The PDK used here is ASAP7 with modified .lib files: the timing, capacitance and power values were changed, while the .lef, .gds and wire RC files are unchanged. All results below are for the modified .lib, and differ from what the original PDK gives.

File: src/rtl/seg7_scan_driver.sv
// seg7_scan_driver: time-multiplexed driver for NUM_DIGITS common-anode
// seven-segment digits. Inputs are captured into a pending buffer on load and
// promoted to the active buffer only at frame boundaries, so a frame never
// shows a mix of old and new values. Segments, decimal point and anodes are
// all active low, and every output is registered.

module seg7_scan_driver #(
    parameter int NUM_DIGITS = 4,
    parameter int SCAN_DIV   = 50000,
    parameter int BLANK_CYC  = 500,
    parameter bit HEX_EN     = 1'b0
) (
    input  logic                    clk,
    input  logic                    rst_n,
    input  logic [4*NUM_DIGITS-1:0] digits,
    input  logic [NUM_DIGITS-1:0]   dp_in,
    input  logic [NUM_DIGITS-1:0]   blank_in,
    input  logic                    lz_en,
    input  logic                    load,
    output logic [6:0]              seg,
    output logic                    dp,
    output logic [NUM_DIGITS-1:0]   an,
    output logic                    frame_tick
);

    localparam int CNT_W = (SCAN_DIV > 1) ? $clog2(SCAN_DIV) : 1;
    localparam int IDX_W = (NUM_DIGITS > 1) ? $clog2(NUM_DIGITS) : 1;

    // Scan position
    logic [CNT_W-1:0] cnt_q, cnt_d;
    logic [IDX_W-1:0] idx_q, idx_d;
    logic             slot_wrap;
    logic             frame_end;

    // Pending (written by load) and active (displayed) buffers
    logic [4*NUM_DIGITS-1:0] pend_digits_q, act_digits_q;
    logic [NUM_DIGITS-1:0]   pend_dp_q,     act_dp_q;
    logic [NUM_DIGITS-1:0]   pend_blank_q,  act_blank_q;
    logic                    pend_lz_q,     act_lz_q;

    // Per-digit darkness and the digit currently being scanned
    logic [NUM_DIGITS-1:0] dark_vec;
    logic [3:0]            digit_code;
    logic                  digit_supp;
    logic                  chain_clear;
    logic [3:0]            cur_code;
    logic                  cur_dark;
    logic                  cur_dp;
    logic                  ghost;

    // Registered outputs
    logic [6:0]            seg_q, seg_d;
    logic                  dp_q, dp_d;
    logic [NUM_DIGITS-1:0] an_q, an_d;
    logic                  frame_tick_q;

    // Active-low gfedcba glyphs; hex letters only when HEX_EN is set.
    function automatic logic [6:0] glyph(input logic [3:0] code);
        logic [6:0] g;
        case (code)
            4'h0:    g = 7'b1000000;
            4'h1:    g = 7'b1111001;
            4'h2:    g = 7'b0100100;
            4'h3:    g = 7'b0110000;
            4'h4:    g = 7'b0011001;
            4'h5:    g = 7'b0010010;
            4'h6:    g = 7'b0000010;
            4'h7:    g = 7'b1111000;
            4'h8:    g = 7'b0000000;
            4'h9:    g = 7'b0010000;
            4'hA:    g = HEX_EN ? 7'b0001000 : 7'h7F;
            4'hB:    g = HEX_EN ? 7'b0000011 : 7'h7F;
            4'hC:    g = HEX_EN ? 7'b1000110 : 7'h7F;
            4'hD:    g = HEX_EN ? 7'b0100001 : 7'h7F;
            4'hE:    g = HEX_EN ? 7'b0000110 : 7'h7F;
            default: g = HEX_EN ? 7'b0001110 : 7'h7F;
        endcase
        return g;
    endfunction

    // Next scan position: slot counter wraps, digit index advances on wrap.
    always_comb begin
        // NOTE: every combinational output gets a default first so no path leaves it unassigned (no latch).
        cnt_d     = cnt_q + CNT_W'(1);
        idx_d     = idx_q;
        slot_wrap = (cnt_q == CNT_W'(SCAN_DIV - 1));
        frame_end = slot_wrap && (idx_q == IDX_W'(NUM_DIGITS - 1));
        if (slot_wrap) begin
            cnt_d = '0;
            idx_d = frame_end ? '0 : idx_q + IDX_W'(1);
        end
    end

    // Darkness per digit; zero suppression walks from the most significant
    // digit down and stops at the first digit that is neither blank nor a
    // suppressed zero. Digit 0 is never suppressed.
    always_comb begin
        dark_vec    = '0;
        digit_code  = '0;
        digit_supp  = 1'b0;
        chain_clear = 1'b1;
        for (int i = NUM_DIGITS - 1; i >= 0; i--) begin
            digit_code  = act_digits_q[4*i +: 4];
            digit_supp  = act_lz_q && (digit_code == 4'd0) && (i > 0) && chain_clear;
            dark_vec[i] = act_blank_q[i] || (!HEX_EN && (digit_code >= 4'd10)) || digit_supp;
            chain_clear = chain_clear && (act_blank_q[i] || digit_supp);
        end
    end

    // Select the scanned digit and form the next output values.
    always_comb begin
        cur_code = '0;
        cur_dark = 1'b1;
        cur_dp   = 1'b0;
        for (int i = 0; i < NUM_DIGITS; i++) begin
            if (idx_q == IDX_W'(i)) begin
                cur_code = act_digits_q[4*i +: 4];
                cur_dark = dark_vec[i];
                cur_dp   = act_dp_q[i] && !act_blank_q[i];
            end
        end
        // Segments and dp are also held dark while anodes are off so no
        // stale glyph bleeds into the next digit.
        ghost = (int'(cnt_q) < BLANK_CYC);
        seg_d = (ghost || cur_dark) ? 7'h7F : glyph(cur_code);
        dp_d  = !(cur_dp && !ghost);
        an_d  = ghost ? '1 : ~(NUM_DIGITS'(1) << idx_q);
    end

    // Scan counter and digit index.
    always_ff @(posedge clk or negedge rst_n) begin
        if (!rst_n) begin
            cnt_q <= '0;
            idx_q <= '0;
        end else begin
            // NOTE: sequential state uses non-blocking assignments so all registers update together.
            cnt_q <= cnt_d;
            idx_q <= idx_d;
        end
    end

    // Double buffer: load fills pending; the frame boundary commits to active,
    // taking a coincident load directly.
    always_ff @(posedge clk or negedge rst_n) begin
        if (!rst_n) begin
            // NOTE: the buffers are reset to a blank display because the first frame must be dark.
            pend_digits_q <= '0;
            pend_dp_q     <= '0;
            pend_blank_q  <= '1;
            pend_lz_q     <= 1'b0;
            act_digits_q  <= '0;
            act_dp_q      <= '0;
            act_blank_q   <= '1;
            act_lz_q      <= 1'b0;
        end else begin
            if (load) begin
                pend_digits_q <= digits;
                pend_dp_q     <= dp_in;
                pend_blank_q  <= blank_in;
                pend_lz_q     <= lz_en;
            end
            if (frame_end) begin
                act_digits_q <= load ? digits   : pend_digits_q;
                act_dp_q     <= load ? dp_in    : pend_dp_q;
                act_blank_q  <= load ? blank_in : pend_blank_q;
                act_lz_q     <= load ? lz_en    : pend_lz_q;
            end
        end
    end

    // Output registers: one cycle behind the scan position.
    always_ff @(posedge clk or negedge rst_n) begin
        if (!rst_n) begin
            seg_q        <= 7'h7F;
            dp_q         <= 1'b1;
            an_q         <= '1;
            frame_tick_q <= 1'b0;
        end else begin
            seg_q        <= seg_d;
            dp_q         <= dp_d;
            an_q         <= an_d;
            frame_tick_q <= frame_end;
        end
    end

    assign seg        = seg_q;
    assign dp         = dp_q;
    assign an         = an_q;
    assign frame_tick = frame_tick_q;

endmodule

File: config.mk
export PLATFORM = asap7
export DESIGN_NAME = seg7_scan_driver
export DESIGN_NICKNAME = d
export VERILOG_FILES = /design/src/rtl/seg7_scan_driver.sv
export SDC_FILE = /design/constraint.sdc
export NUM_CORES = 1
export LEC_CHECK = 0
export BC_NLDM_LIB_FILES = /design/modified/asap7sc7p5t_AO_RVT_FF_nldm_211120.lib /design/modified/asap7sc7p5t_INVBUF_RVT_FF_nldm_220122.lib /design/modified/asap7sc7p5t_OA_RVT_FF_nldm_211120.lib /design/modified/asap7sc7p5t_SIMPLE_RVT_FF_nldm_211120.lib /design/modified/asap7sc7p5t_SEQ_RVT_FF_nldm_220123.lib
export BUFFER_PORTS_ARGS = -buffer_cell BUFx3_ASAP7_75t_R
export CAP_MARGIN = 15
export CORE_ASPECT_RATIO = 0.9
export CORE_MARGIN = 2.5
export CORE_UTILIZATION = 45
export CORNER = BC
export DETAILED_ROUTE_END_ITERATION = 6
export GPL_TIMING_DRIVEN = 1
export PLACE_DENSITY = 0.67
export SYNTH_ARGS = -nofsm -noshare
export SYNTH_HDL_FRONTEND = slang
export SYNTH_SLANG_ARGS = --single-unit
File: constraint.sdc
# times in ps, capacitances in fF
create_clock -name clk -period 525 [get_ports clk]
set_input_delay 26.25 -clock clk [delete_from_list [all_inputs] [get_ports clk]]
set_output_delay 26.25 -clock clk [all_outputs]
set_load 1 [all_outputs]
File: asap7_excerpts/config.mk
# Some lines of asap7/config.mk
# The design's config.mk overrides what is set with ?=.
export DONT_USE_CELLS          = *x1p*_ASAP7* *xp*_ASAP7*
export DONT_USE_CELLS          += SDF* ICG*
export IO_PLACER_H             ?= M4
export IO_PLACER_V             ?= M5
export PLACE_DENSITY ?= 0.60
export MIN_ROUTING_LAYER       ?= M2
export MIN_CLK_ROUTING_LAYER   ?= M4
export MAX_ROUTING_LAYER       ?= M7
File: asap7_excerpts/tech.lef
# Some lines of asap7/lef/asap7_tech_1x_201209.lef
LAYER M2
  TYPE ROUTING ;
  DIRECTION HORIZONTAL ;
  WIDTH 0.018 ;
  PITCH 0.045 0.036 ;
END M2
LAYER M3
  TYPE ROUTING ;
  DIRECTION VERTICAL ;
  PITCH 0.036 ;
  WIDTH 0.018 ;
END M3
LAYER M4
  TYPE ROUTING ;
  DIRECTION HORIZONTAL ;
  PITCH 0.048 ;
  WIDTH 0.024 ;
END M4
LAYER M5
  TYPE ROUTING ;
  DIRECTION VERTICAL ;
  PITCH 0.048 ;
  WIDTH 0.024 ;
END M5
LAYER M6
  TYPE ROUTING ;
  DIRECTION HORIZONTAL ;
  PITCH 0.064 ;
  WIDTH 0.032 ;
END M6
LAYER M7
  TYPE ROUTING ;
  DIRECTION VERTICAL ;
  PITCH 0.064 ;
  WIDTH 0.032 ;
  TYPE ROUTING ;
  DIRECTION VERTICAL ;
END M7
# Some lines of asap7/lef/asap7sc7p5t_28_R_1x_220121a.lef
SITE asap7sc7p5t
  CLASS CORE ;
  SIZE 0.054 BY 0.270 ;
END asap7sc7p5t
File: asap7_excerpts/setRC.tcl
# Some lines of asap7/setRC.tcl
# Resistance in kohm and capacitance in fF, per um of wire. Final timing uses extracted values instead.
set_layer_rc -layer M2 -resistance 4.62311E-02 -capacitance 1.84542E-01
set_layer_rc -layer M3 -resistance 3.63251E-02 -capacitance 1.53955E-01
set_layer_rc -layer M4 -resistance 2.03083E-02 -capacitance 1.89434E-01
set_layer_rc -layer M5 -resistance 1.93005E-02 -capacitance 1.71593E-01
set_layer_rc -layer M6 -resistance 1.18619E-02 -capacitance 1.76146E-01
set_layer_rc -layer M7 -resistance 1.25311E-02 -capacitance 1.47030E-01
set_wire_rc -signal -resistance 3.23151E-02 -capacitance 1.73323E-01
set_wire_rc -clock -resistance 5.13971E-02 -capacitance 1.44549E-01
File: asap7_excerpts/modified/cells.lib
/* modified .lib (not the original values) */
/* Excerpt of the modified library that the flow read. Cells: for some kinds of gate, the type with
   the most instances after synthesis of the first run. It also covers part of the worst setup path
   after layout of the first run. Some of that path's arcs have their delay table, with only the
   index points near the path's slews and loads. Of an arc's conditions, only those that set its
   delay on the path are kept. The other tables are samples, cut to their first index points. All
   files have the units and conditions of the first. Everything else is left out. */
/* /design/modified/asap7sc7p5t_AO_RVT_FF_nldm_211120.lib (modified) */
library (asap7sc7p5t_AO_RVT_FF_nldm_211120) {
  delay_model : table_lookup;
  capacitive_load_unit (1,ff);
  leakage_power_unit : "1pW";
  time_unit : "1ps";
  voltage_unit : "1V";
  nom_voltage : 0.77;
  lu_table_template (delay_template_7x7_x1) {
    variable_1 : input_net_transition;
    variable_2 : total_output_net_capacitance;
  }
  cell (AO21x1_ASAP7_75t_R) {
    area : 0.08748;
    leakage_power () {
      value : 77.0942;
    }
    pin (Y) {
      direction : output;
      function : "(A1 * A2) + (B)";
      max_capacitance : 46.08;
      timing () {
        related_pin : "A1";
        timing_sense : positive_unate;
        timing_type : combinational;
        cell_rise (delay_template_7x7_x1) {
          index_1 ("5, 10, 20");
          index_2 ("0.72, 1.44, 2.88");
          values ( \
            "17.2277, 20.4058, 26.0984", \
            "18.4544, 21.6377, 27.3227", \
            "20.4854, 23.7269, 29.4724" \
          );
        }
      }
    }
    pin (A1) {
      direction : input;
      capacitance : 0.502206;
      rise_capacitance : 0.502206;
      fall_capacitance : 0.495394;
    }
    pin (A2) {
      direction : input;
      capacitance : 0.51368;
      rise_capacitance : 0.51368;
      fall_capacitance : 0.513541;
    }
    pin (B) {
      direction : input;
      capacitance : 0.513915;
      rise_capacitance : 0.507723;
      fall_capacitance : 0.513915;
    }
  }
}
/* /design/modified/asap7sc7p5t_INVBUF_RVT_FF_nldm_220122.lib (modified) */
library (asap7sc7p5t_INVBUF_RVT_FF_nldm_211120) {
  lu_table_template (delay_template_7x7_x1) {
    variable_1 : input_net_transition;
    variable_2 : total_output_net_capacitance;
  }
  cell (BUFx2_ASAP7_75t_R) {
    area : 0.0729;
    leakage_power () {
      value : 142.645;
    }
    pin (Y) {
      direction : output;
      function : "A";
      max_capacitance : 92.16;
    }
    pin (A) {
      direction : input;
      capacitance : 0.484715;
      rise_capacitance : 0.484715;
      fall_capacitance : 0.484433;
    }
  }
  cell (BUFx3_ASAP7_75t_R) {
    area : 0.08748;
    pin (Y) {
      direction : output;
      function : "A";
      max_capacitance : 92.16;
      timing () {
        related_pin : "A";
        timing_sense : positive_unate;
        timing_type : combinational;
        cell_fall (delay_template_7x7_x1) {
          index_1 ("40, 80, 160");
          index_2 ("11.52, 23.04");
          values ( \
            "49.4971, 64.0982", \
            "60.5075, 75.221", \
            "75.9114, 90.7142" \
          );
        }
      }
    }
    pin (A) {
      direction : input;
      capacitance : 0.582551;
      rise_capacitance : 0.582427;
      fall_capacitance : 0.582551;
    }
  }
  cell (INVx1_ASAP7_75t_R) {
    area : 0.04374;
    leakage_power () {
      value : 28.7023;
    }
    pin (Y) {
      direction : output;
      function : "!A";
      max_capacitance : 46.08;
      timing () {
        related_pin : "A";
        timing_sense : negative_unate;
        timing_type : combinational;
        cell_rise (delay_template_7x7_x1) {
          index_1 ("5, 10");
          index_2 ("0.72, 1.44");
          values ( \
            "9.67835, 13.3584", \
            "12.4326, 16.4921" \
          );
        }
      }
    }
    pin (A) {
      direction : input;
      capacitance : 0.656367;
      rise_capacitance : 0.656331;
      fall_capacitance : 0.656367;
    }
  }
}
/* /design/modified/asap7sc7p5t_OA_RVT_FF_nldm_211120.lib (modified) */
library (asap7sc7p5t_OA_RVT_FF_nldm_211120) {
  lu_table_template (delay_template_7x7_x1) {
    variable_1 : input_net_transition;
    variable_2 : total_output_net_capacitance;
  }
  power_lut_template (power_template_7x7_x1) {
    variable_1 : input_transition_time;
    variable_2 : total_output_net_capacitance;
  }
  cell (OA21x2_ASAP7_75t_R) {
    area : 0.10206;
    leakage_power () {
      value : 103.002;
    }
    pin (Y) {
      direction : output;
      function : "(A1 * B) + (A2 * B)";
      max_capacitance : 92.16;
      timing () {
        related_pin : "B";
        timing_sense : positive_unate;
        timing_type : combinational;
        when : "(A1 * !A2)";
        cell_rise (delay_template_7x7_x1) {
          index_1 ("10, 20, 40");
          index_2 ("1.44, 2.88");
          values ( \
            "25.0225, 28.7445", \
            "27.6401, 31.3569", \
            "31.701, 35.5146" \
          );
        }
      }
      internal_power () {
        related_pin : "B";
        when : "(!A1 * A2)";
        rise_power (power_template_7x7_x1) {
          index_1 ("5, 10, 20");
          index_2 ("1.44, 2.88, 5.76");
          values ( \
            "0.163614, 0.171186, 0.179623", \
            "0.159168, 0.166237, 0.175123", \
            "0.155584, 0.160643, 0.163759" \
          );
        }
      }
    }
    pin (A1) {
      direction : input;
      capacitance : 0.426666;
      rise_capacitance : 0.420983;
      fall_capacitance : 0.426666;
    }
    pin (A2) {
      direction : input;
      capacitance : 0.447458;
      rise_capacitance : 0.447458;
      fall_capacitance : 0.44741;
    }
    pin (B) {
      direction : input;
      capacitance : 0.439061;
      rise_capacitance : 0.439061;
      fall_capacitance : 0.434184;
    }
  }
}
/* /design/modified/asap7sc7p5t_SIMPLE_RVT_FF_nldm_211120.lib (modified) */
library (asap7sc7p5t_SIMPLE_RVT_FF_nldm_250407) {
  lu_table_template (delay_template_7x7) {
    variable_1 : input_net_transition;
    variable_2 : total_output_net_capacitance;
  }
  power_lut_template (power_template_7x7) {
    variable_1 : input_transition_time;
    variable_2 : total_output_net_capacitance;
  }
  cell (AND2x2_ASAP7_75t_R) {
    area : 0.08748;
    cell_leakage_power : 137.998;
    leakage_power () {
      value : 137.998;
    }
    pin (Y) {
      direction : output;
      function : "(A * B)";
      max_capacitance : 92.16;
      timing () {
        related_pin : "A";
        timing_sense : positive_unate;
        timing_type : combinational;
        cell_rise (delay_template_7x7) {
          index_1 ("5, 10");
          index_2 ("1.44, 2.88, 5.76");
          values ( \
            "16.7122, 19.5738, 24.5101", \
            "17.8277, 20.6866, 25.6164" \
          );
        }
      }
    }
    pin (A) {
      direction : input;
      capacitance : 0.378903;
      rise_capacitance : 0.378903;
      fall_capacitance : 0.371338;
    }
    pin (B) {
      direction : input;
      capacitance : 0.386597;
      rise_capacitance : 0.386013;
      fall_capacitance : 0.386597;
    }
  }
  cell (MAJx2_ASAP7_75t_R) {
    area : 0.13122;
    cell_leakage_power : 115.173;
    leakage_power () {
      value : 115.173;
    }
    pin (Y) {
      direction : output;
      function : "(A * B) + (A * C) + (B * C)";
      max_capacitance : 92.16;
      timing () {
        related_pin : "A";
        timing_sense : positive_unate;
        timing_type : combinational;
        cell_rise (delay_template_7x7) {
          index_1 ("5, 10, 20");
          index_2 ("1.44, 2.88");
          values ( \
            "27.4631, 31.712", \
            "29.85, 34.0923", \
            "34.5715, 38.8013" \
          );
        }
      }
    }
    pin (A) {
      direction : input;
      capacitance : 0.468663;
      rise_capacitance : 0.468663;
      fall_capacitance : 0.468446;
    }
    pin (B) {
      direction : input;
      capacitance : 0.887997;
      rise_capacitance : 0.880151;
      fall_capacitance : 0.887997;
    }
    pin (C) {
      direction : input;
      capacitance : 0.764713;
      rise_capacitance : 0.762902;
      fall_capacitance : 0.764713;
    }
  }
  cell (NAND2x1_ASAP7_75t_R) {
    area : 0.08748;
    cell_leakage_power : 89.0878;
    leakage_power () {
      value : 89.0878;
    }
    pin (Y) {
      direction : output;
      function : "(!A) + (!B)";
      max_capacitance : 46.08;
      timing () {
        related_pin : "B";
        timing_sense : negative_unate;
        timing_type : combinational;
        cell_rise (delay_template_7x7) {
          index_1 ("40, 80");
          index_2 ("0.72, 1.44");
          values ( \
            "13.8629, 17.6696", \
            "18.9796, 23.992" \
          );
        }
      }
      internal_power () {
        related_pin : "B";
        rise_power (power_template_7x7) {
          index_1 ("5, 10");
          index_2 ("0.72, 1.44");
          values ( \
            "0.240863, 0.263341", \
            "0.219681, 0.239183" \
          );
        }
      }
    }
    pin (A) {
      direction : input;
      capacitance : 0.949502;
      rise_capacitance : 0.949502;
      fall_capacitance : 0.919873;
    }
    pin (B) {
      direction : input;
      capacitance : 0.950884;
      rise_capacitance : 0.949467;
      fall_capacitance : 0.950884;
    }
  }
  cell (NOR2x1_ASAP7_75t_R) {
    area : 0.08748;
    cell_leakage_power : 39.4507;
    leakage_power () {
      value : 39.4507;
    }
    pin (Y) {
      direction : output;
      function : "(!A * !B)";
      max_capacitance : 46.08;
      timing () {
        related_pin : "A";
        timing_sense : negative_unate;
        timing_type : combinational;
        cell_rise (delay_template_7x7) {
          index_1 ("5, 10");
          index_2 ("0.72, 1.44, 2.88");
          values ( \
            "7.07036, 9.03887, 12.889", \
            "8.34035, 10.3717, 14.2411" \
          );
        }
      }
    }
    pin (A) {
      direction : input;
      capacitance : 1.08944;
      rise_capacitance : 1.05275;
      fall_capacitance : 1.08944;
    }
    pin (B) {
      direction : input;
      capacitance : 1.10419;
      rise_capacitance : 1.10419;
      fall_capacitance : 1.10223;
    }
  }
  cell (OR2x2_ASAP7_75t_R) {
    area : 0.08748;
    cell_leakage_power : 140.975;
    leakage_power () {
      value : 140.975;
    }
    pin (Y) {
      direction : output;
      function : "(A) + (B)";
      max_capacitance : 92.16;
    }
    pin (A) {
      direction : input;
      capacitance : 0.545413;
      rise_capacitance : 0.533435;
      fall_capacitance : 0.545413;
    }
    pin (B) {
      direction : input;
      capacitance : 0.54344;
      rise_capacitance : 0.54344;
      fall_capacitance : 0.542897;
    }
  }
  cell (OR3x2_ASAP7_75t_R) {
    area : 0.10206;
    pin (Y) {
      direction : output;
      function : "(A) + (B) + (C)";
      max_capacitance : 92.16;
      timing () {
        related_pin : "C";
        timing_sense : positive_unate;
        timing_type : combinational;
        cell_fall (delay_template_7x7) {
          index_1 ("40, 80");
          index_2 ("5.76, 11.52, 23.04");
          values ( \
            "65.6733, 79.5404, 104.224", \
            "74.0692, 88.229, 113.273" \
          );
        }
      }
    }
    pin (A) {
      direction : input;
      capacitance : 0.621842;
      rise_capacitance : 0.621842;
      fall_capacitance : 0.620859;
    }
    pin (B) {
      direction : input;
      capacitance : 0.582477;
      rise_capacitance : 0.571227;
      fall_capacitance : 0.582477;
    }
    pin (C) {
      direction : input;
      capacitance : 0.611238;
      rise_capacitance : 0.59885;
      fall_capacitance : 0.611238;
    }
  }
  cell (OR4x1_ASAP7_75t_R) {
    area : 0.10206;
    pin (Y) {
      direction : output;
      function : "(A) + (B) + (C) + (D)";
      max_capacitance : 46.08;
      timing () {
        related_pin : "B";
        timing_sense : positive_unate;
        timing_type : combinational;
        cell_fall (delay_template_7x7) {
          index_1 ("20, 40");
          index_2 ("1.44, 2.88, 5.76");
          values ( \
            "51.6684, 59.852, 73.6467", \
            "58.5614, 66.8689, 80.8503" \
          );
        }
      }
    }
    pin (A) {
      direction : input;
      capacitance : 0.624084;
      rise_capacitance : 0.624084;
      fall_capacitance : 0.622611;
    }
    pin (B) {
      direction : input;
      capacitance : 0.582963;
      rise_capacitance : 0.572037;
      fall_capacitance : 0.582963;
    }
    pin (C) {
      direction : input;
      capacitance : 0.581717;
      rise_capacitance : 0.569683;
      fall_capacitance : 0.581717;
    }
    pin (D) {
      direction : input;
      capacitance : 0.598921;
      rise_capacitance : 0.585836;
      fall_capacitance : 0.598921;
    }
  }
  cell (TIEHIx1_ASAP7_75t_R) {
    area : 0.04374;
    cell_leakage_power : 1.07241;
    leakage_power () {
      value : 1.07241;
    }
    pin (H) {
      direction : output;
      function : "1";
    }
  }
  cell (XNOR2x2_ASAP7_75t_R) {
    area : 0.16038;
    cell_leakage_power : 236.178;
    leakage_power () {
      value : 236.178;
    }
    pin (Y) {
      direction : output;
      function : "(A * B) + (!A * !B)";
      max_capacitance : 92.16;
      timing () {
        related_pin : "A";
        timing_sense : non_unate;
        timing_type : combinational;
        cell_rise (delay_template_7x7) {
          index_1 ("5, 10");
          index_2 ("1.44, 2.88, 5.76");
          values ( \
            "27.7853, 30.8236, 36.2785", \
            "29.3335, 32.3791, 37.8285" \
          );
        }
      }
    }
    pin (A) {
      direction : input;
      capacitance : 0.844147;
      rise_capacitance : 0.839147;
      fall_capacitance : 0.844147;
    }
    pin (B) {
      direction : input;
      capacitance : 0.791185;
      rise_capacitance : 0.791185;
      fall_capacitance : 0.716209;
    }
  }
}
/* /design/modified/asap7sc7p5t_SEQ_RVT_FF_nldm_220123.lib (modified) */
library (asap7sc7p5t_SEQ_RVT_FF_nldm_220123) {
  lu_table_template (delay_template_7x7) {
    variable_1 : input_net_transition;
    variable_2 : total_output_net_capacitance;
  }
  power_lut_template (passive_power_template_7x1) {
    variable_1 : input_transition_time;
  }
  cell (DFFASRHQNx1_ASAP7_75t_R) {
    area : 0.37908;
    leakage_power () {
      value : 253.592;
    }
    pin (QN) {
      direction : output;
      function : "IQN";
      max_capacitance : 46.08;
      timing () {
        related_pin : "CLK";
        timing_sense : non_unate;
        timing_type : rising_edge;
        cell_fall (delay_template_7x7) {
          index_1 ("20, 40");
          index_2 ("2.88, 5.76, 11.52");
          values ( \
            "70.0058, 83.2001, 104.48", \
            "75.6743, 88.8793, 110.172" \
          );
        }
      }
    }
    pin (CLK) {
      direction : input;
      capacitance : 0.412585;
      rise_capacitance : 0.412585;
      fall_capacitance : 0.412426;
      internal_power () {
        when : "(!D * !RESETN * !SETN * !QN)";
        rise_power (passive_power_template_7x1) {
          index_1 ("5, 10");
          values ( \
            "0.3345, 0.32966" \
          );
        }
      }
    }
    pin (D) {
      direction : input;
      capacitance : 0.511212;
      rise_capacitance : 0.511212;
      fall_capacitance : 0.508819;
    }
    pin (RESETN) {
      direction : input;
      capacitance : 0.658385;
      rise_capacitance : 0.658385;
      fall_capacitance : 0.656248;
    }
    pin (SETN) {
      direction : input;
      capacitance : 0.954857;
      rise_capacitance : 0.95293;
      fall_capacitance : 0.954857;
    }
    ff (IQN,IQNN) {
      clear : "!SETN";
      clocked_on : "CLK";
      next_state : "!D";
      preset : "!RESETN";
    }
  }
}
# results with the modified .lib
=== The excerpt's cells in the synthesized netlist of the first run ===
{| class="wikitable"
|+ Instances and area
! cell !! count !! area (µm²)
|-
| DFFASRHQNx1 || 81 || 30.705
|-
| OA21x2 || 53 || 5.409
|-
| NAND2x1 || 46 || 4.024
|-
| BUFx2 || 40 || 2.916
|-
| INVx1 || 34 || 1.487
|-
| AO21x1 || 18 || 1.575
|-
| OR2x2 || 16 || 1.400
|-
| AND2x2 || 8 || 0.700
|-
| XNOR2x2 || 6 || 0.962
|-
| OR4x1 || 6 || 0.612
|-
| NOR2x1 || 5 || 0.437
|-
| BUFx3 || 3 || 0.262
|-
| MAJx2 || 1 || 0.131
|-
| OR3x2 || 1 || 0.102
|-
| TIEHIx1 || 1 || 0.044
|-
| other types (12) || 57 || 6.240
|-
| total || 376 || 57.008
|}

=== Cell delays on the worst setup path of the routed design of the first run ===
Loads are pin plus wire capacitance. Wire resistance can move a delay away from a plain table lookup.

* Path type: register to register
* Clock arrival at the launching flip-flop: 75.3 ps

{| class="wikitable"
|+ Arc by arc
! cell !! arc !! edge in and out !! input wire delay (ps) !! input transition (ps) !! fanout !! load (fF) !! arc delay (ps) !! output arrival (ps)
|-
| DFFASRHQNx1 || CLK->QN || rise->fall || 0.0 || 24.2 || 5 || 3.99 || 76.0 || 151.3
|-
| OR4x2 || D->Y || fall->fall || 0.6 || 46.1 || 6 || 4.98 || 76.7 || 228.6
|-
| OR4x1 || B->Y || fall->fall || 0.4 || 39.2 || 9 || 5.58 || 79.4 || 308.5
|-
| OR3x2 || C->Y || fall->fall || 0.4 || 61.1 || 13 || 10.02 || 79.0 || 387.9
|-
| BUFx3 || A->Y || fall->fall || 1.3 || 61.5 || 29 || 22.94 || 66.6 || 455.8
|-
| NAND2x1 || B->Y || fall->rise || 7.1 || 75.7 || 1 || 0.84 || 19.2 || 482.2
|-
| OA21x2 || B->Y || rise->rise || 0.1 || 21.0 || 1 || 0.54 || 25.5 || 507.9
|}

* Data arrival time: 507.9 ps
* Data required time: 583.8 ps
* Slack: 75.9 ps

# results with the modified .lib
==> impl_metrics.toml, run 1 <==
[floorplan]
rows = 38
core_um2 = 121
start_util_pct = 47.0
boundaryPins = 41
floorplan.die_area_um2 = 264
die_w_um = 16.9
dieHeight_um = 15.7

[power]
p_leak_nw = 46.0
power_density_nw_per_um2 = 4860
total_power_mw = 0.333
ir_worst_vdd_uv = 1380

[timing]
setup_viol = 0
fin_worst_skew_ps = 4.27
max_clock_freq_mhz = 2230
hold_ws_ps = 6.93
rsz0062_at_grt = "no"
min_period_over_period_pct = 85.5
hold_viol = 0
timing.final.crit_period_ps = 449
fin_tns_setup_ps = 0
slew_headroom_pct = 24.0
layout_setup_ws_ps = 75.9
drv_slew = 0
worst_slew_pin_slew_ps = 243

[drt]
first_pass_iters = 2
vias_per_cell = 6.05
drt.antenna.violating_nets = 0
drtIter0Drc = 41
drt-total-wl_um = 983
vias = 3617
wl_per_cell_um = 1.64
drc = 0

[layout]
final_cell_area_um2 = 68.5
num_antenna_cells = 0
fin_cells = 598
drive_gt1_share_pct = 40.8
final_core_util_pct = 56.4
final_nets = 546
fillers = 612
area_growth_pct = 20.1

[critical_path]
cp_slowest_cell = "OR4x1"
setup.worst_path.start_class = "flip-flop"
crit_buf_inv = 1
required_ps = 584
worst_ep_arrival_time_ps = 508
slowest_delay_ps = 79
endpoint_kind = "flip-flop"
worstSetupPathType = "reg2reg"
r2r_setup_slack_ps = 76
cp_cell_sequence = "OR4x2, OR4x1, OR3x2, BUFx3, NAND2x1, OA21x2"
critPathMaxFanout = 29
crit_family = "simple AND/OR/NAND/NOR gates"

[clock_tree]
clockRootBuffer = "BUFx4"
htree_levels = 3
clk_pin_slew_worst_paths_ps = 25
clk_latency_ps = 77
postCtsSetupRepairBufs = 0
tritoncts = "built"
clock-sinks = 81
cts_max_path_buffers = 2
cts_buffers = 9

[place]
portBuffers = 40
hpwlAfterDp_um = 688
place.gp.congestion = 0.530
pre_cts_ws_ps = 84.5
dpl_cell_area_um2 = 63.1
place_inst = 530

[yosys]
synth_cells = 376
synth_seq_area_share_pct = 53.9
synth_seq_cells = 81
syn_avg_cell_area_um2 = 0.152
syn-cell-area_um2 = 57.0
synth_top_area_share_pct = 53.9
yosysWarnings = 1
synth_cell_types = 27
synth_area_leaders = "DFFASRHQNx1 54%, OA21x2 9.5%, NAND2x1 7.1%"
synth_top_cell_by_area = "DFFASRHQNx1"

[worst_hold_path]
holdCritPathClass = "in2async"

[global_route]
grt_use_total_pct = 4.66
overflow = 0
grt_start_max_net_pins = 51
grt_pass1_vias = 3337
grt_pass1_wl_um = 1610

[flow_run]
cap_viol_max_count = 0

[status]
status = "completed"
power breakdown:
part	switching (mW)	leakage, nW	internal [mW]	total [mW]
registers	0.00255	12.1	0.167	0.170
logic	0.0180	32.1	0.0183	0.0364
clock network	0.0657	1.79	0.0610	0.127
total	0.0863	46.0	0.247	0.333
registers in the layout, indices dropped and copies added, names as in the netlist:
register / cells
dp: 1
act_digits_q: 16
cnt_q: 16
act_blank_q: 4
seg: 7
idx_q: 2
pend_blank_q: 4
an: 4
act_lz_q: 1
pend_dp_q: 4
act_dp_q: 4
pend_lz_q: 1
frame_tick: 1
pend_digits_q: 16
layout by cell type, fill, tap and decap left out:
cell,instances
DFFASRHQNx1,81
OA211x2,8
OR3x1,14
BUFx4,9
MAJx2,1
BUFx3,42
NAND2x1,46
OR3x2,1
AND4x1,4
BUFx6f,1
AO221x1,1
OR2x2,16
INVx2,4
AOI21x1,3
OR4x1,6
INVx3,1
BUFx8,2
TIEHIx1,81
NOR2x1,5
OA21x2,53
AND3x1,8
BUFx2,54
XNOR2x2,6
OR5x1,1
AO21x1,18
AND2x2,8
OR4x2,1
INVx1,33
OAI21x1,8
XOR2x2,6
metal layers:
metal	global-route usage (%)	routed length, µm
M2	10.6	403
M3	8.42	450
M4	2.00	82
M5	1.93	46
M6	0	0
M7	0	0
cell usage after synthesis:
cell type	instances
DFFASRHQNx1	81
OA21x2	53
NAND2x1	46
BUFx2	40
INVx1	34
AO21x1	18
OR2x2	16
OR3x1	14
AND2x2	8
AND3x1	8
OA211x2	8
OAI21x1	8
OR4x1	6
XNOR2x2	6
XOR2x2	6
NOR2x1	5
AND4x1	4
AOI21x1	3
BUFx3	3
BUFx6f	2
AO221x1	1
INVx2	1
MAJx2	1
OR3x2	1
OR4x2	1
OR5x1	1
TIEHIx1	1
timing repair:
action | 4_1_cts | 5_1_grt
endpoints found under the hold margin | 78 | 0
resized for setup | 0 | 0
hold buffers | 53 | 0
cell families after synthesis:
logic type | after synthesis | share of synthesized area (%)
buf+inv | 80 | 8.80
other cells | 1 | 0.0767
simple gates | 110 | 17.3
fa+ha+maj | 1 | 0.230
xor+xnor | 12 | 3.38
compound gates | 91 | 16.4
flops | 81 | 53.9
tightest hold or removal path, delay by kind of cell:
family / cells / cell delay, ps
buffers and inverters: 3 / 79
final timing paths:
check / from / to / cells past startpoint
setup / recovery: cnt_q[0] / act_digits_q[1] / 6
setup reg to reg: cnt_q[0] / act_digits_q[1] / 6
min in group clk: digits[14] / pend_digits_q[14] / 4
hold reg to reg: cnt_q[0] / cnt_q[0] / 0
max in group asynchronous: rst_n / pend_digits_q[7] / 4
hold / removal: rst_n / dp / 3
layout make-up:
type | count | area (µm²) | area share [%]
Sequential cell | 81 | 30.7 | 44.8
Clock inverter | 3 | 0.190 | 0.277
Tap cell | 76 | 2.22 | 3.24
Timing Repair Buffer | 96 | 7.68 | 11.2
Tie cell | 81 | 3.54 | 5.17
Clock buffer | 12 | 1.34 | 1.96
Multi-Input combinational cell | 214 | 21.2 | 31.0
Inverter | 35 | 1.56 | 2.28
Power figures use the tool's default switching activity.
==> run 2, diff against run 1 <==
--- a/config.mk
+++ b/config.mk
@@ -8,13 +8,17 @@
 export BC_NLDM_LIB_FILES = /design/modified/asap7sc7p5t_AO_RVT_FF_nldm_211120.lib /design/modified/asap7sc7p5t_INVBUF_RVT_FF_nldm_220122.lib /design/modified/asap7sc7p5t_OA_RVT_FF_nldm_211120.lib /design/modified/asap7sc7p5t_SIMPLE_RVT_FF_nldm_211120.lib /design/modified/asap7sc7p5t_SEQ_RVT_FF_nldm_220123.lib
 export BUFFER_PORTS_ARGS = -buffer_cell BUFx3_ASAP7_75t_R
 export CAP_MARGIN = 15
+export CELL_PAD_IN_SITES_DETAIL_PLACEMENT = 0
+export CELL_PAD_IN_SITES_GLOBAL_PLACEMENT = 1
 export CORE_ASPECT_RATIO = 0.9
 export CORE_MARGIN = 2.5
 export CORE_UTILIZATION = 45
 export CORNER = BC
+export CTS_CLUSTER_DIAMETER = 10
 export DETAILED_ROUTE_END_ITERATION = 6
 export GPL_TIMING_DRIVEN = 1
-export PLACE_DENSITY = 0.67
+export HOLD_SLACK_MARGIN = 6.0
+export PLACE_DENSITY = 0.78
 export SYNTH_ARGS = -nofsm -noshare
 export SYNTH_HDL_FRONTEND = slang
 export SYNTH_SLANG_ARGS = --single-unit
# results with the modified .lib
==> run 2 against run 1 <==
- die area stayed put
- sequential power hardly changed
- clock skew decreased by 0.17 ps
- setup slack improved by 0.11 ps
- count of clock-buffer cells in the layout stayed put
- total power shrank 0.19%
- register-to-register slack is essentially flat
- via count increased by 0.11%
- clock power shrank 4%
- highest routed layer unchanged
==> impl_metrics.toml, run 2 (synthesis gave the netlist of run 1 again) <==
[status]
status = "completed"

[global_route]
grt_pass1_vias = 3357
overflow = 0
gr-usage-m4_pct = 2.26
grt_use_total_pct = 4.75
grt_use_m2_pct = 10.4
grt_busiest_layer = "M2"
grt_pass1_wl_um = 1620
grt_start_max_net_pins = 51
use_m3_pct = 8.99

[drt]
drtIter0Drc = 97
first_pass_iters = 3
drc = 0
vias_per_cell = 5.80
drt.antenna.violating_nets = 0
drt-total-wl_um = 1020
vias = 3621
wl_per_cell_um = 1.64

[critical_path]
cp_slowest_cell = "OR3x2"
crit_family = "simple AND/OR/NAND/NOR gates"
worstSetupStartpoint = "cnt_q[0]"
setup.worst_path.start_class = "flip-flop"
slowest_delay_ps = 79
worst_ep_arrival_time_ps = 508
ff2ff_path_depth = 6
required_ps = 584
endpoint_kind = "flip-flop"
r2r_setup_slack_ps = 76
critPathMaxFanout = 29
r2r_start = "cnt_q[0]"
reg2reg_to = "act_digits_q[2]"
crit_buf_inv = 1
worstSetupPathType = "reg2reg"
cp_cell_sequence = "OR4x2, OR4x1, OR3x2, BUFx3, NAND2x1, OA21x2"

[clock_tree]
htree_levels = 3
cts_max_path_buffers = 2
postCtsSetupRepairBufs = 0
clk_pin_slew_worst_paths_ps = 25
clock-sinks = 81
clockRootBuffer = "BUFx4"
tritoncts = "built"
cts_buffers = 9
clk_latency_ps = 77

[power]
power_switching_mw = 0.0880
power_frac_comb_pct = 12.2
switching_share_pct = 26.5
pwr-share-seq_pct = 51.1
p_int_mw = 0.244
p_leak_nw = 47.6
pwr-share-clk_pct = 36.7
power_density_nw_per_um2 = 4730
ir_worst_vdd_uv = 1500

[timing]
drv_slew = 0
rsz0062_at_grt = "no"
setup_viol = 0
min_period_over_period_pct = 85.5
slew_headroom_pct = 24.6
worst_slew_pin_slew_ps = 241
fin_worst_skew_ps = 4.10
hold_ws_ps = 23.7
max_clock_freq_mhz = 2230
fin_tns_setup_ps = 0
timing.final.crit_period_ps = 449
hold_viol = 0

[flow_run]
cap_viol_max_count = 0

[place]
hpwlAfterDp_um = 698
place.gp.congestion = 0.534
portBuffers = 40

[layout]
final_cell_mix = "81 x DFFASRHQNx1, 81 x TIEHIx1, 81 x BUFx2"
fillers = 642
num_antenna_cells = 0
drive_gt1_share_pct = 43.6
largest_registers = "act_digits_q x16, cnt_q x16, pend_digits_q x16"
area_growth_pct = 23.2
seqCellArea_um2 = 30.7
final_nets = 572
multiInputGateArea_um2 = 21.2

[floorplan]
floorplan.die_area_um2 = 264
die_w_um = 16.9
boundaryPins = 41
core_um2 = 121
dieHeight_um = 15.7
rows = 38
start_util_pct = 47.0

[worst_hold_path]
holdCritPathClass = "in2async"
==> run 2: cell types whose count changed in the layout (fill, tap and decap cells not counted), sizes merged <==
cell,previous run,this run
BUF,108,134
==> run 2: layout make-up <==
class,count,area share (%)
well taps,76,3.16
clock buffers,12,1.76
tie cells,81,5.04
multi-input cells,214,30.2
repair buffers,122,13.6
flip-flops and latches,81,43.7
clock inverters,3,0.291
inverters,35,2.22
==> run 2: power by group through the flow <==
stage / combinational [mW] / clock [mW] / sequential, mW
after global placement: 0.0273 / 0 / 0.175
final: 0.0404 / 0.122 / 0.170
after floorplan: 0.0223 / 0 / 0.175
after global routing: 0.0431 / 0.133 / 0.170
after detailed placement: 0.0275 / 0 / 0.175
after CTS: 0.0367 / 0.125 / 0.170
==> run 2: worst max-delay path by stage <==
stage | to | cells after the start
finish | act_digits_q[2] | 6
global route | act_digits_q[3] | 6
CTS | act_dp_q[0] | 6
detailed placement | act_dp_q[0] | 6
global placement | act_dp_q[3] | 6
floorplan | cnt_q[15] | 6
==> run 2: what timing repair did <==
action | 4_1_cts | 5_1_grt
hold buffers | 57 | 22
endpoints found under the hold margin | 79 | 22
gates resized for setup | 0 | 0
==> run 2: routing by layer <==
| metal | wire length [µm] | share of wire, % |
|---|---|---|
| M6 | 0 | 0 |
| M5 | 41 | 4.0 |
| M7 | 0 | 0 |
| M3 | 490 | 48 |
| M4 | 92 | 9.0 |
| M2 | 396 | 39 |
==> run 2: worst min-delay path: stages <==
cell and delay, ps:
BUFx2 16, BUFx2 19, BUFx2 20, BUFx3 42
==> run 2: stage by stage <==
stage          cell area, µm²  power (mW)  utilization (%)  setup WS (ps)  instances
2_1_floorplan            60.5       0.197                -            141        456
3_3_place_gp             63.0       0.202             51.9           94.8        530
3_5_place_dp             63.0       0.203             51.9           88.1        530
4_1_cts                  68.6       0.332             56.6           83.1        602
5_1_grt                  70.2       0.346             57.9           65.8        624
6_report                 70.2       0.332             57.9           76.1        624
==> run 3, diff against run 2 <==
--- a/config.mk
+++ b/config.mk
@@ -5,6 +5,7 @@
 export SDC_FILE = /design/constraint.sdc
 export NUM_CORES = 1
 export LEC_CHECK = 0
+export ABC_AREA = 1
 export BC_NLDM_LIB_FILES = /design/modified/asap7sc7p5t_AO_RVT_FF_nldm_211120.lib /design/modified/asap7sc7p5t_INVBUF_RVT_FF_nldm_220122.lib /design/modified/asap7sc7p5t_OA_RVT_FF_nldm_211120.lib /design/modified/asap7sc7p5t_SIMPLE_RVT_FF_nldm_211120.lib /design/modified/asap7sc7p5t_SEQ_RVT_FF_nldm_220123.lib
 export BUFFER_PORTS_ARGS = -buffer_cell BUFx3_ASAP7_75t_R
 export CAP_MARGIN = 15
# results with the modified .lib
==> run 3 against run 2 <==
- global-route usage is 0.21 points higher
- count of clock-buffer cells in the layout unchanged
- sequential cell count did not move
- sequential share of layout area is 3.9 points lower
- total power grew 3.3%
- synthesized cell count grew 19%
- clock power fell by 9%
- largest cell class unchanged
==> impl_metrics.toml, run 3 <==
[critical_path]
required_ps = 583
worstSetupPathType = "reg2reg"
endpoint_kind = "flip-flop"
setup.worst_path.start_class = "flip-flop"
critPathMaxFanout = 26
worst_ep_arrival_time_ps = 399

[yosys]
synth_cells = 447
synth_seq_area_share_pct = 48.3
synth_area_leaders = "DFFASRHQNx1 48%, NAND2x1 9.9%, AO21x1 5.6%"
syn-cell-area_um2 = 63.6
synth_seq_cells = 81
synth_compound_area_share_pct = 13.1
synth_commonest_cells = "81 x DFFASRHQNx1, 72 x NAND2x1, 67 x INVx1"
synth_top_area_share_pct = 48.3
synthArstFlopShare_pct = 100
yosys_most_used_dff = "DFFASRHQNx1"
synth_adder_area_share_pct = 0
synth_top_cell_by_area = "DFFASRHQNx1"
synth_comb_area_leader = "simple AND/OR/NAND/NOR gates"
syn_avg_cell_area_um2 = 0.142
yosysMostFrequentCell = "DFFASRHQNx1"
yosysWarnings = 1
synth_cell_types = 29
synth-xor-area-share_pct = 2.80
synth-simple-area-share_pct = 26.2

[floorplan]
die_w_um = 17.5
floorplan.die_area_um2 = 285
start_util_pct = 46.0
dieHeight_um = 16.3
rows = 41
boundaryPins = 41
core_um2 = 138

[timing]
hold_ws_ps = 10.7
fin_worst_skew_ps = 3.78
drv_slew = 0
setup_viol = 0
rsz0062_at_grt = "no"
min_period_over_period_pct = 64.9
max_clock_freq_mhz = 2940
hold_viol = 0
slew_headroom_pct = 31.5
worst_slew_pin_slew_ps = 219
fin_tns_setup_ps = 0
timing.final.crit_period_ps = 341

[place]
hpwlAfterDp_um = 796
dpl_cell_area_um2 = 70.4
place.gp.congestion = 0.549
portBuffers = 40
place_inst = 620

[drt]
drt-total-wl_um = 1120
first_pass_iters = 2
drc = 0
vias = 4008
drt.antenna.violating_nets = 0
drtIter0Drc = 79
vias_per_cell = 5.66
wl_per_cell_um = 1.58

[clock_tree]
clockRootBuffer = "BUFx4"
cts-resized-gates = 0
clk_latency_ps = 76
cts_buffers = 9
clk_pin_slew_worst_paths_ps = 25
clock-sinks = 81
tritoncts = "built"
htree_levels = 3
cts_max_path_buffers = 2

[layout]
fin_cells = 708
drive_gt1_share_pct = 26.7
seqCellArea_um2 = 30.7
area_growth_pct = 21.3
num_antenna_cells = 0
final_cell_mix = "81 x DFFASRHQNx1, 81 x TIEHIx1, 78 x BUFx2"
fillers = 775
final_cell_area_um2 = 77.1
multiInputGateArea_um2 = 26.8
final_nets = 652
largest_registers = "act_digits_q x16, cnt_q x16, pend_digits_q x16"

[global_route]
grt_use_total_pct = 4.96
grt_pass1_wl_um = 1850
grt_pass1_vias = 3954
grt_start_max_net_pins = 51
overflow = 0

[status]
status = "completed"

[power]
power_density_nw_per_um2 = 4450
ir_worst_vdd_uv = 1710
p_leak_nw = 50.8

[flow_run]
cap_viol_max_count = 0

[worst_hold_path]
holdCritPathClass = "in2reg"
run 3: cell types whose count changed in the layout (fill, tap and decap cells not counted), sizes merged, moves of 6 or more:
cell   delta
OAI21    +16
BUF       -6
OR2      -16
AO21     +23
OA211     -8
NAND2    +32
NAND3    +12
OR3      -15
AND3     +14
OA21     -51
NOR2     +37
INV      +35
OR4       -7
AOI21    +10
run 3: worst paths after layout:
path | start | slack, ps | cells past startpoint | endpoint
setup / recovery | idx_q[0] | 184 | 9 | seg[3]
hold / removal | blank_in[1] | 11 | 4 | pend_blank_q[1]
setup reg to reg | idx_q[0] | 184 | 9 | seg[3]
hold reg to reg | cnt_q[0] | 49 | 0 | cnt_q[0]
max in group asynchronous | rst_n | 379 | 5 | act_digits_q[4]
min in group asynchronous | rst_n | 18 | 4 | dp
run 3: per-layer routing:
layer | vias up | wire (µm) | share of wire (%) | global-route usage (%)
M1 | 1638 | - | - | -
M2 | 2220 | 448 | 40 | 10.7
M3 | 123 | 545 | 49 | 9.72
M4 | 27 | 82 | 7.3 | 2.10
M5 | 0 | 41 | 3.7 | 1.71
M6 | 0 | 0 | 0 | 0
M7 | - | 0 | 0 | 0
run 3: per-stage QoR:
step	power, mW	worst slack (ps)	utilization (%)
2_1_floorplan	0.215	272	-
3_3_place_gp	0.224	193	51.0
3_5_place_dp	0.224	188	51.0
4_1_cts	0.345	183	55.4
5_1_grt	0.357	172	55.8
6_report	0.343	184	55.8
run 3: area by class of cell:
class	instances	area share [%]
clock inverter	1	0.0946
tap	82	3.10
clock buffer	12	1.48
tie	81	4.60
sequential	81	39.8
multi-input combinational	263	34.7
timing repair buffer	116	11.8
inverter	72	4.37
run 3: what timing repair did:
action | CTS | global route
endpoints found under the hold margin | 94 | 8
setup buffers | 0 | 0
hold buffers | 67 | 8
run 3: report_power, final:
| group | internal (mW) | switching [mW] | total [mW] |
|---|---|---|---|
| clock network | 0.0479 | 0.0635 | 0.111 |
| logic | 0.0208 | 0.0221 | 0.0430 |
| registers | 0.186 | 0.00304 | 0.189 |
| total | 0.255 | 0.0886 | 0.343 |
run 3: cell families after synthesis:
kind of cell / count (synthesis)
DFF: 81
buffers and inverters: 102
and+or+nand+nor: 170
xor gates and xnor gates: 11
AOI/OAI and AO/OA: 82
other: 1
run 3: worst max-delay path, cell delays in order, from the launching register on:
cell	delay, ps
DFFASRHQNx1	114
NOR2x2	66
AND2x2	40
INVx1	20
NAND2x2	13
NAND2x2	14
NAND2x2	11
INVx3	16
AOI21x1	12
NAND2x1	12
